--- src/rtl/rand_server_if.sv ---
// Handshake bundle between the random-number server and its requesters.
// The limit field exists only when RAND_SRV_RANGE_EN is defined.
interface rand_server_if #(
  parameter int NREQ = 4
);
  logic [NREQ-1:0] req;
  logic            seed_load;
  logic [7:0]      seed;
  logic            rnd_valid;
  logic [NREQ-1:0] grant;
  logic [7:0]      rnd_data;
  logic            busy;
`ifdef RAND_SRV_RANGE_EN
  logic [7:0]      limit;

  modport master (
    output req, seed_load, seed, limit,
    input  rnd_valid, grant, rnd_data, busy
  );
  modport slave (
    input  req, seed_load, seed, limit,
    output rnd_valid, grant, rnd_data, busy
  );
`else
  modport master (
    output req, seed_load, seed,
    input  rnd_valid, grant, rnd_data, busy
  );
  modport slave (
    input  req, seed_load, seed,
    output rnd_valid, grant, rnd_data, busy
  );
`endif
endinterface

--- src/rtl/rand_server.sv ---
// Shared 8-bit LFSR random server with round-robin request/grant and a minimum
// shift gap between draws. Define RAND_SRV_RANGE_EN to add range-limited draws.
module rand_server #(
  parameter int NREQ   = 4,
  parameter int SHIFTS = 8
) (
  input  logic         clock,
  input  logic         reset,
  rand_server_if.slave bus
);

  localparam int PW = (NREQ > 1) ? $clog2(NREQ) : 1;
  localparam logic [3:0] GAP_MAX = 4'(SHIFTS);

  localparam logic [1:0] ST_IDLE    = 2'd0;
  localparam logic [1:0] ST_WAIT    = 2'd1;
  localparam logic [1:0] ST_DELIVER = 2'd2;

  logic [1:0]      r_state;
  logic [7:0]      r_s;
  logic [3:0]      r_gap;
  logic [PW-1:0]   r_ptr;
  logic [PW-1:0]   r_win;
  logic            r_rnd_valid;
  logic [NREQ-1:0] r_grant;
  logic [7:0]      r_rnd_data;

  logic [7:0]      w_s_step;
  logic [PW-1:0]   w_pick;
  logic            w_found;
  logic [7:0]      w_draw;
  logic            w_accept;

  assign w_s_step = {r_s[6:0], r_s[7] ^ r_s[5] ^ r_s[4] ^ r_s[3]};

  // First requester at or after the pointer, wrapping modulo NREQ.
  always_comb begin
    w_pick  = '0;
    w_found = 1'b0;
    for (int unsigned i = 0; i < NREQ; i++) begin
      if (!w_found && bus.req[PW'((32'(r_ptr) + i) % NREQ)]) begin
        w_found = 1'b1;
        w_pick  = PW'((32'(r_ptr) + i) % NREQ);
      end
    end
  end

`ifdef RAND_SRV_RANGE_EN
  logic [7:0] w_lim_m1;
  logic [7:0] w_sm1;
  logic [7:0] w_sm2;
  logic [7:0] w_mask;
  logic [7:0] w_masked;

  // Smear limit-1 rightwards to get the smallest all-ones mask covering it.
  always_comb begin
    w_lim_m1 = bus.limit - 8'd1;
    w_sm1    = w_lim_m1 | (w_lim_m1 >> 1);
    w_sm2    = w_sm1 | (w_sm1 >> 2);
    w_mask   = w_sm2 | (w_sm2 >> 4);
    w_masked = r_s & w_mask;
    if (bus.limit == 8'd0) begin
      w_draw   = r_s;
      w_accept = 1'b1;
    end else begin
      w_draw   = w_masked;
      w_accept = (w_masked < bus.limit);
    end
  end
`else
  always_comb begin
    w_draw   = r_s;
    w_accept = 1'b1;
  end
`endif

  always_ff @(posedge clock or posedge reset) begin
    if (reset) begin
      r_s <= 8'hFF;
    end else if (bus.seed_load) begin
      r_s <= (bus.seed == 8'd0) ? 8'hFF : bus.seed;
    end else begin
      r_s <= w_s_step;
    end
  end

  always_ff @(posedge clock or posedge reset) begin
    if (reset) begin
      r_gap <= '0;
    end else if (r_state == ST_DELIVER) begin
      r_gap <= '0;
    end else if (r_gap < GAP_MAX) begin
      r_gap <= r_gap + 4'd1;
    end
  end

  always_ff @(posedge clock or posedge reset) begin
    if (reset) begin
      r_state     <= ST_IDLE;
      r_ptr       <= '0;
      r_win       <= '0;
      r_rnd_valid <= 1'b0;
      r_grant     <= '0;
      r_rnd_data  <= 8'h00;
    end else begin
      case (r_state)
        ST_IDLE: begin
          if (w_found) begin
            r_win   <= w_pick;
            r_state <= ST_WAIT;
          end
        end
        ST_WAIT: begin
          if (!bus.req[r_win]) begin
            r_state <= ST_IDLE;
          end else if ((r_gap == GAP_MAX) && w_accept) begin
            r_rnd_data  <= w_draw;
            r_grant     <= NREQ'(1) << r_win;
            r_rnd_valid <= 1'b1;
            r_state     <= ST_DELIVER;
          end
        end
        ST_DELIVER: begin
          r_rnd_valid <= 1'b0;
          r_grant     <= '0;
          r_ptr       <= (r_win == PW'(NREQ - 1)) ? '0 : r_win + 1'b1;
          r_state     <= ST_IDLE;
        end
        default: begin
          r_state <= ST_IDLE;
        end
      endcase
    end
  end

  assign bus.rnd_valid = r_rnd_valid;
  assign bus.grant     = r_grant;
  assign bus.rnd_data  = r_rnd_data;
  assign bus.busy      = (r_state != ST_IDLE);

endmodule

--- src/flat_wrapper.sv ---
// flat-port wrapper written by rule: the top's interface ports become plain ports
module rand_server_flat 
#(
  parameter int NREQ   = 4,
  parameter int SHIFTS = 8
)
  (clock, reset, bus_req, bus_seed_load, bus_seed, bus_rnd_valid, bus_grant, bus_rnd_data, bus_busy);
  rand_server_if #(.NREQ(NREQ)) bus_i ();
  input  logic clock;
  input  logic reset;
  input wire logic [$bits(bus_i.req)-1:0] bus_req;
  input wire logic [$bits(bus_i.seed_load)-1:0] bus_seed_load;
  input wire logic [$bits(bus_i.seed)-1:0] bus_seed;
  output wire logic [$bits(bus_i.rnd_valid)-1:0] bus_rnd_valid;
  output wire logic [$bits(bus_i.grant)-1:0] bus_grant;
  output wire logic [$bits(bus_i.rnd_data)-1:0] bus_rnd_data;
  output wire logic [$bits(bus_i.busy)-1:0] bus_busy;
  assign bus_i.req = bus_req;
  assign bus_i.seed_load = bus_seed_load;
  assign bus_i.seed = bus_seed;
  assign bus_rnd_valid = bus_i.rnd_valid;
  assign bus_grant = bus_i.grant;
  assign bus_rnd_data = bus_i.rnd_data;
  assign bus_busy = bus_i.busy;
  rand_server #(.NREQ(NREQ), .SHIFTS(SHIFTS)) u_core (.clock(clock), .reset(reset), .bus(bus_i));
endmodule
--- config.mk ---
export PLATFORM = ihp-sg13g2
export DESIGN_NAME = rand_server_flat
export DESIGN_NICKNAME = d
export VERILOG_FILES = /design/src/rtl/rand_server_if.sv /design/src/rtl/rand_server.sv /design/src/flat_wrapper.sv
export SDC_FILE = /design/constraint.sdc
export NUM_CORES = 1
export LEC_CHECK = 0
export BUFFER_PORTS_ARGS = -buffer_cell sg13g2_buf_4
export CAP_MARGIN = 10
export CELL_PAD_IN_SITES_DETAIL_PLACEMENT = 0
export CELL_PAD_IN_SITES_GLOBAL_PLACEMENT = 2
export CORE_UTILIZATION = 37
export CTS_CLUSTER_DIAMETER = 120
export DETAILED_ROUTE_END_ITERATION = 8
export PLACE_DENSITY_LB_ADDON = 0.05
export SLEW_MARGIN = 20
export SYNTH_ARGS = -nofsm -noshare
export SYNTH_HDL_FRONTEND = slang
export SYNTH_SLANG_ARGS = --single-unit
--- constraint.sdc ---
create_clock -name clock -period 1.3 [get_ports clock]
set_clock_uncertainty 0.15 [all_clocks]
set_input_delay 0 -clock clock [delete_from_list [all_inputs] [get_ports clock]]
set_output_delay 0 -clock clock [all_outputs]
set_load 0.02 [all_outputs]
==> impl_metrics.toml, run 1 <==
[outcome]
status = "completed"

[detailed_routing]
drt_iter0_markers = 82
wl_metal4_um = 24
viasPerCell = 5.79
first_pass_iters = 4
totalWireLength_um = 4970
wirelength_metal2_um = 2590
drc = 0
wire_per_inst_um = 23.2
num_vias = 1240
ant_nets = 0
dr_wl_metal3_um = 2360

[sta]
clock.fmax_ghz = 0.811
slew_viol_final = 0
period_share_pct = 94.8
setup_slack_ps = 67.2
hold_viol_final = 0
setup_violations = 0
drv_fanout = 0
slew-limit-headroom_pct = 88.7
tns_ps = 0
finalCriticalPeriod_ps = 1230
tightest_slew_ps = 284

[logic_synthesis]
yosys.area.top_type_share_pct = 53.6
synth_common_cells = "dfrbpq_1 (31), nor2_1 (21), o21ai_1 (13)"
ys_types = 30
netlist_area_mm2 = 0.00284
synth.most_common_cell = "dfrbpq_1"
yosysTopAreaCell = "dfrbpq_1"
ys_warn_count = 1
syn_avg_cell_area_um2 = 18.5
syn_inst = 153
synth_area_leaders = "dfrbpq_1 (54%), nor2_1 (5.4%), mux2_1 (5.1%), o21ai_1 (4.2%), buf_16 (3.2%)"
ys_seq_elements = 31
ys_seq_area_share_pct = 53.6
syn_nets = 168
ys.flop_type = "dfrbpq_1"

[critical_path]
end_kind = "flop"
cp-start-kind = "input port"
critPathKind = "in -> reg"
crit_fanout = 8
r2r_slack_ps = 90
arrival_ps = 1170
crit_required_ps = 1230

[placed_design]
pre_cts_slack_ps = 115
place_area_mm2 = 0.00323
gp_congestion = 0.477
dp_cells = 190
place_hpwl_um = 3700
io_buffers = 28

[die]
io_pins = 29
rows = 22
core_mm2 = 0.00722
fp.dieH_um = 123
die_x_um = 123
n_tap_cell = 0
start_util_pct = 39.3
die-area_mm2 = 0.0150

[global_routing]
grt_pass1_wl_um = 8020
grt-ovfl-total = 0
grt_max_degree = 9
grt_pass1_vias = 1347
grt_usage_pct = 4.84
antenna_found_initial = 0

[clock_tree]
cts_tree = "built"
clockBufferDepth = 2
cts_sinks = 31
root_buffer = "buf_4"
htreeDepth = 3
clock_latency_ps = 220
numCtsBuffers = 9
cts.clk_slew.worst_paths_ps = 40

[job]
drv_cap = 0

[power_and_ir_drop]
p_sw_share_pct = 25.8
power_switching_w = 0.000884
max-vdd-ir-drop_mv = 11.9
p_leak_nw = 250
power_w = 0.00342
comb_power_share_pct = 29.3
clockPowerShare_pct = 14.1
seqPwrFrac_pct = 56.6
powerDensity_mw_per_mm2 = 954
internal_power_w = 0.00253

[layout]
fillers = 422
regArea_mm2 = 0.00152
antennaDiodeCount = 0
multi_input_area_mm2 = 0.00116
final_area_mm2 = 0.00358
areaGrowthSynthToFinish_pct = 26.4
drive_gt1_share_pct = 20.1
fin_cells = 214
fin_nets = 230

[worst_hold_path]
hp-class = "in -> reg"
final timing paths:
| check | start | endpoint | cells after the start |
|---|---|---|---|
| min | bus_req[2] | u_core.r_state[0]$_DFFE_PP0P_ | 4 |
| max reg2reg | u_core.r_win[0]$_DFFE_PP0P_ | u_core.bus.rnd_data[7]$_DFFE_PP0P_ | 5 |
| min reg2reg | u_core.r_s[2]$_DFF_PP1_ | u_core.bus.rnd_data[2]$_DFFE_PP0P_ | 1 |
| min in group asynchronous | reset | u_core.bus.rnd_valid$_DFFE_PP0P_ | 3 |
| max in group asynchronous | reset | u_core.bus.rnd_data[6]$_DFFE_PP0P_ | 5 |
| max | bus_req[3] | u_core.bus.rnd_data[7]$_DFFE_PP0P_ | 7 |
routing by layer:
layer	GRT usage, %	share of wire, %
Metal5	0	0
Metal4	0	0.48
Metal3	8.32	47
Metal2	11.4	52
cell type report:
type | instances | share of cell area (%)
Sequential cell | 31 | 42.4
Timing Repair Buffer | 56 | 20.4
Clock inverter | 1 | 0.152
Inverter | 7 | 1.06
Multi-Input combinational cell | 110 | 32.4
Clock buffer | 9 | 3.65
sequential cells by signal, summed over array words and instances (netlist names):
signal,cells
u_core.bus.rnd_data,8
u_core.r_s,8
u_core.bus.grant,4
u_core.r_gap,4
u_core.r_ptr,2
u_core.r_state,2
u_core.r_win,2
u_core.bus.rnd_valid,1
cells by family after synthesis:
family          Yosys count  synth area share [%]
compound gates           26                  8.96
xor+xnor                  6                  3.07
buf+inv                  12                  5.57
flops                    31                  53.6
mux                      10                  7.17
simple gates             68                  21.7
power by group through the flow:
stage | clock network (W) | registers (W) | logic, W
2_1_floorplan | 0 | 0.00201 | 0.000587
3_3_place_gp | 0 | 0.00195 | 0.000984
3_5_place_dp | 0 | 0.00195 | 0.000984
4_1_cts | 0.000503 | 0.00194 | 0.00102
5_1_grt | 0.000539 | 0.00197 | 0.00112
6_report | 0.000481 | 0.00194 | 0.00100
placed cells by master (no fill, tap or decap):
| cell type | Yosys | layout |
|---|---|---|
| buf_1 | 2 | 13 |
| or3_1 | 1 | 1 |
| buf_4 | 1 | 37 |
| dlygate4sd3_1 | 0 | 13 |
| nor2b_1 | 6 | 6 |
| mux4_1 | 1 | 1 |
| nand2_1 | 10 | 10 |
| a221oi_1 | 2 | 2 |
| nand4_1 | 2 | 2 |
| o21ai_1 | 13 | 13 |
| dfrbpq_1 | 31 | 31 |
| mux2_2 | 1 | 1 |
| nor3_1 | 2 | 2 |
| nor4_1 | 4 | 4 |
| a21o_1 | 2 | 2 |
| and2_1 | 1 | 1 |
| inv_1 | 7 | 8 |
| xnor2_1 | 4 | 4 |
| nor2_1 | 21 | 21 |
| or2_1 | 4 | 4 |
| a21oi_1 | 9 | 9 |
| nand3b_1 | 4 | 4 |
| xor2_1 | 2 | 2 |
| and3_1 | 1 | 1 |
| nand3_1 | 7 | 7 |
| nor4_2 | 1 | 1 |
| nand2_2 | 2 | 2 |
| mux2_1 | 8 | 8 |
| nand2b_1 | 1 | 1 |
| buf_2 | 0 | 2 |
| or4_1 | 1 | 1 |
worst max-delay path, cell delays in order:
cell and delay [ps]:
dlygate4sd3_1 350, buf_4 110, mux4_1 200, nand4_1 140, buf_1 140, buf_2 130, o21ai_1 100
what timing repair did:
action	in CTS	in global routing
setup buffers	0	1
gates resized for setup	0	0
hold buffers	13	0
hold endpoints to repair	15	0
endpoints found under the setup margin	0	5
stage by stage:
step	hold slack, ps	utilization, %
6_report	67.0	49.6
5_1_grt	67.7	49.6
4_1_cts	45.3	49.5
3_5_place_dp	57.9	44.7
3_3_place_gp	57.6	44.7
2_1_floorplan	-47.8	-
(Power assumes the default switching activity.)
==> inputs of run 2 (changes only) <==
RECOVER_POWER = 50   (was unset)
SETUP_SLACK_MARGIN = 0.15   (was unset)
==> run 2 against run 1 <==
Effect of this change:
- clock power is essentially flat
- cell count grew 1.4%
- non-clock buffer count grew 3
- critical path depth shrank 2
- sequential power is essentially flat
- highest routed layer unchanged
==> impl_metrics.toml, run 2 (same netlist as run 1, synthesis figures left out) <==
[placed_design]
gp_congestion = 0.477
dp_cells = 190
pre_cts_slack_ps = 115
io_buffers = 28
place_hpwl_um = 3700

[sta]
slew_viol_final = 0
hold_viol_final = 0
clock.fmax_ghz = 0.891
drv_fanout = 0
setup_slack_ps = 178
tns_ps = 0
rsz0062_at_grt = "yes"
slew-limit-headroom_pct = 88.6
setup_violations = 0
finalCriticalPeriod_ps = 1120
tightest_slew_ps = 285
period_share_pct = 86.3

[critical_path]
worst_r2r_startpoint = "u_core.r_win[0]$_DFFE_PP0P_"
critPathKind = "reg -> reg"
slowest_stage = "mux4_1"
arrival_ps = 1060
rr_endpoint = "u_core.bus.rnd_data[3]$_DFFE_PP0P_"
crit_chain = "mux4_1, nand4_1, buf_2, buf_8, o21ai_1"
rr_worst_depth = 5
slowest_delay_ps = 210
end_kind = "flop"
r2r_slack_ps = 180
crit_fanout = 8
cp-start-kind = "flop"
crit_required_ps = 1240

[worst_hold_path]
hp-class = "in -> reg"
min-delay-start = "bus_req[0]"
min_to = "u_core.r_win[0]$_DFFE_PP0P_"
hold_depth = 5

[clock_tree]
cts.clk_slew.worst_paths_ps = 40
htreeDepth = 3
clockBufferDepth = 2
numCtsBuffers = 9
root_buffer = "buf_4"
cts_tree = "built"
clock_latency_ps = 220
cts_sinks = 31

[layout]
areaGrowthSynthToFinish_pct = 25.6
drive_gt1_share_pct = 16.6
layout_common_cells = "dfrbpq_1 (30), buf_1 (25), buf_4 (21)"
antennaDiodeCount = 0
layout_commonest_cell = "dfrbpq_1"
fin_nets = 233
fin_cells = 217
fillers = 437

[job]
drv_cap = 0

[die]
fp.dieH_um = 123
n_tap_cell = 0
die_x_um = 123
rows = 22
core_mm2 = 0.00722
die-area_mm2 = 0.0150
start_util_pct = 39.3
io_pins = 29

[detailed_routing]
drc = 0
ant_nets = 0
num_vias = 1280
viasPerCell = 5.90
first_pass_iters = 4
wire_per_inst_um = 23.9
totalWireLength_um = 5180
drt_iter0_markers = 55

[power_and_ir_drop]
max-vdd-ir-drop_mv = 9.10
powerDensity_mw_per_mm2 = 938
power_switching_w = 0.000891
power_w = 0.00334
comb_power_share_pct = 27.6
seqPwrFrac_pct = 58.0
internal_power_w = 0.00245
clockPowerShare_pct = 14.4
p_sw_share_pct = 26.7
p_leak_nw = 247

[global_routing]
grt_usage_pct = 4.96
grt_pass1_vias = 1384
grt_max_degree = 9
grt-ovfl-total = 0
grt_pass1_wl_um = 8250
antenna_found_initial = 0

[outcome]
status = "completed"
[run 2: worst max-delay path by stage]
stage,start,to,slack (ps),cells past startpoint
6_report,u_core.r_win[0]$_DFFE_PP0P_,u_core.bus.rnd_data[3]$_DFFE_PP0P_,180,5
5_1_grt,u_core.r_win[0]$_DFFE_PP0P_,u_core.bus.grant[0]$_DFFE_PP0P_,120,6
4_1_cts,u_core.r_win[0]$_DFFE_PP0P_,u_core.bus.grant[0]$_DFFE_PP0P_,150,6
3_5_place_dp,u_core.r_win[0]$_DFFE_PP0P_,u_core.bus.rnd_data[7]$_DFFE_PP0P_,110,5
3_3_place_gp,u_core.r_win[0]$_DFFE_PP0P_,u_core.bus.rnd_data[6]$_DFFE_PP0P_,160,6
2_1_floorplan,u_core.r_win[0]$_DFFE_PP0P_,u_core.bus.rnd_data[7]$_DFFE_PP0P_,180,7
[run 2: per-layer routing]
metal	routed length, µm	GRT usage (%)	vias up
Metal1	-	-	692
Metal2	2700	11.6	584
Metal3	2470	8.55	4
Metal4	12	0	0
Metal5	0	0	-
[run 2: timing repair]
action                     in CTS  in global routing
setup buffers                   2                  1
hold buffers                   14                  0
setup endpoints to repair       5                 21
hold endpoints to repair       15                  0
gates resized for setup         2                 10
pin swaps                       1                  5
[run 2: layout make-up]
class                   count  area, µm²  area share (%)
inverters                   7       38.1            1.07
clock inverters             1       5.44           0.153
multi-input cells         110       1180            33.1
repair buffers             59        689            19.4
clock buffers               9        131            3.67
flip-flops and latches     31       1520            42.7
[run 2: critical path, delay by kind of cell (launching register included)]
kind	cells	cell delay, ps
and+or+nand+nor	1	140
DFF	1	190
muxes	1	210
buffers and inverters	2	210
AOI/OAI and AO/OA	1	90
[run 2: per-stage QoR]
stage	cell area (µm²)	utilization (%)	hold WS [ps]
finish	3560	49.3	41.7
global route	3560	49.3	38.2
CTS	3610	50.0	31.1
detailed placement	3230	44.7	57.9
global placement	3230	44.7	57.6
floorplan	2840	-	-47.8
[run 2: power by group through the flow]
stage | Sequential, W | Combinational [W] | Clock (W)
2_1_floorplan | 0.00201 | 0.000587 | 0
3_3_place_gp | 0.00195 | 0.000984 | 0
3_5_place_dp | 0.00195 | 0.000984 | 0
4_1_cts | 0.00194 | 0.00103 | 0.000503
5_1_grt | 0.00197 | 0.00103 | 0.000539
6_report | 0.00194 | 0.000923 | 0.000481
==> inputs of run 3 (changes only) <==
CELL_PAD_IN_SITES_DETAIL_PLACEMENT = unset   (was 0)
CELL_PAD_IN_SITES_GLOBAL_PLACEMENT = unset   (was 2)
==> run 3 against run 2 <==
Effect of this change:
- the run now ends with hold timing unresolved
- critical endpoint unchanged
- fmax fell by 1.4%
- clock power fell by 0.8%
- final area rose by 1.4%
- non-clock buffer count rose by 6
- die area did not move
- total power rose by 0.49%
- combinational power rose by 1%
- global-route usage barely moved
- first-iteration DRC count rose by 11%
- worst hold slack got worse by 62 ps
- via count rose by 1.1%
==> impl_metrics.toml, run 3 (same netlist as run 1, synthesis figures left out) <==
[global_routing]
grtUsagemetal3_pct = 8.09
grt_max_degree = 9
grtUsagemetal2_pct = 12.1
antenna_found_initial = 0
metal4_usage_pct = 0.215
grt-ovfl-total = 0
gr-max-usage-layer = "Metal2"
grt_pass1_vias = 1347
grt_usage_pct = 4.97
grt_pass1_wl_um = 8290

[detailed_routing]
first_pass_iters = 4
totalWireLength_um = 5180
ant_nets = 0
drt_iter0_markers = 61
viasPerCell = 5.80
wire_per_inst_um = 23.2
num_vias = 1294
drc = 0

[placed_design]
place_hpwl_um = 3860
dp_cells = 189
gp_congestion = 0.477
io_buffers = 28

[sta]
rsz0062_at_grt = "yes"
slew-limit-headroom_pct = 85.0
finalCriticalPeriod_ps = 1140
tns_ps = 0
hold_ws_ps = -20.7
slew_viol_final = 0
hold_viol_final = 1
period_share_pct = 87.5
drv_fanout = 0
tightest_slew_ps = 376
setup_violations = 0
clock.fmax_ghz = 0.879

[clock_tree]
clockBufferDepth = 2
numCtsBuffers = 9
clock_latency_ps = 220
htreeDepth = 3
cts_sinks = 31
root_buffer = "buf_4"
cts.clk_slew.worst_paths_ps = 40
cts_tree = "built"

[layout]
antennaDiodeCount = 0
areaGrowthSynthToFinish_pct = 27.3
fin_nets = 239
multi_input_area_mm2 = 0.00117
layout_common_cells = "buf_1 (32), dfrbpq_1 (30), buf_4 (21)"
layout_commonest_cell = "buf_1"
fin_cells = 223
fillers = 423
drive_gt1_share_pct = 15.2
regArea_mm2 = 0.00152

[critical_path]
end_kind = "flop"
arrival_ps = 1080
crit_fanout = 6
cp-start-kind = "input port"
worst_r2r_startpoint = "u_core.r_win[0]$_DFFE_PP0P_"
r2r_slack_ps = 190
critPathCapture = "u_core.bus.rnd_data[3]$_DFFE_PP0P_"
crit_required_ps = 1240
crit_start = "bus_req[3]"
rr_worst_depth = 6
rr_endpoint = "u_core.bus.rnd_data[3]$_DFFE_PP0P_"
critPathKind = "in -> reg"

[power_and_ir_drop]
powerDensity_mw_per_mm2 = 930
max-vdd-ir-drop_mv = 7.08
p_leak_nw = 248

[die]
n_tap_cell = 0
io_pins = 29
die-area_mm2 = 0.0150
rows = 22
fp.dieH_um = 123
core_mm2 = 0.00722
die_x_um = 123
start_util_pct = 39.3

[worst_hold_path]
hp-class = "in -> reg"

[outcome]
status = "finished with violations"
violations = "hold timing"

[job]
drv_cap = 0
-- run 3: final cells by class --
type                    instances  area share [%]
inverters                       7            1.06
flip-flops and latches         31            42.1
multi-input cells             110            32.3
repair buffers                 65            20.8
clock inverters                 1           0.151
clock buffers                   9            3.62
-- run 3: worst min path at each step --
stage	startpoint	end	slack (ps)	cells after the start
after floorplan	bus_req[0]	u_core.bus.grant[0]$_DFFE_PP0P_	-50	2
after global placement	bus_req[0]	u_core.bus.grant[0]$_DFFE_PP0P_	60	3
after detailed placement	bus_req[0]	u_core.bus.grant[0]$_DFFE_PP0P_	60	3
after CTS	bus_seed[5]	u_core.r_s[5]$_DFF_PP1_	-130	3
after global routing	bus_seed[7]	u_core.r_s[0]$_DFF_PP1_	-4	4
final	bus_seed[7]	u_core.r_s[0]$_DFF_PP1_	-20	4
-- run 3: repair_timing --
item / 4_1_cts / 5_1_grt
setup buffers: 0 / 9
setup endpoints to repair: 9 / 14
hold endpoints to repair: 19 / 2
hold buffers: 15 / 1
gates cloned: 0 / 0
gates resized for setup: 3 / 8
pin swaps: 0 / 3
-- run 3: layer usage --
| metal | wire (µm) | up-vias |
|---|---|---|
| Metal1 | - | 696 |
| Metal2 | 2660 | 565 |
| Metal3 | 2350 | 33 |
| Metal4 | 168 | 0 |
| Metal5 | 0 | - |
-- run 3: worst max-delay path, cell delays in order --
cell and delay [ps]:
dlygate4sd3_1 380, buf_8 90, mux4_1 210, nand4_1 50, buf_2 110, buf_2 120, nand2_1 70, o21ai_1 40
-- run 3: metrics by stage --
| stage | setup slack, ps | power [W] | utilization, % | hold WS [ps] | cell area (µm²) |
|---|---|---|---|---|---|
| finish | 162 | 0.00336 | 50.0 | -20.7 | 3610 |
| global route | 124 | 0.00354 | 50.0 | -3.62 | 3610 |
| CTS | 156 | 0.00347 | 50.0 | -128 | 3610 |
| detailed placement | 106 | 0.00294 | 44.6 | 64.5 | 3220 |
| global placement | 139 | 0.00293 | 44.6 | 62.6 | 3220 |
| floorplan | 183 | 0.00260 | - | -47.8 | 2840 |
-- run 3: where the power goes --
| part | total [W] | internal (W) | switching (W) |
|---|---|---|---|
| logic | 0.000936 | 0.000443 | 0.000492 |
| registers | 0.00194 | 0.00177 | 0.000179 |
| clock network | 0.000477 | 0.000255 | 0.000222 |
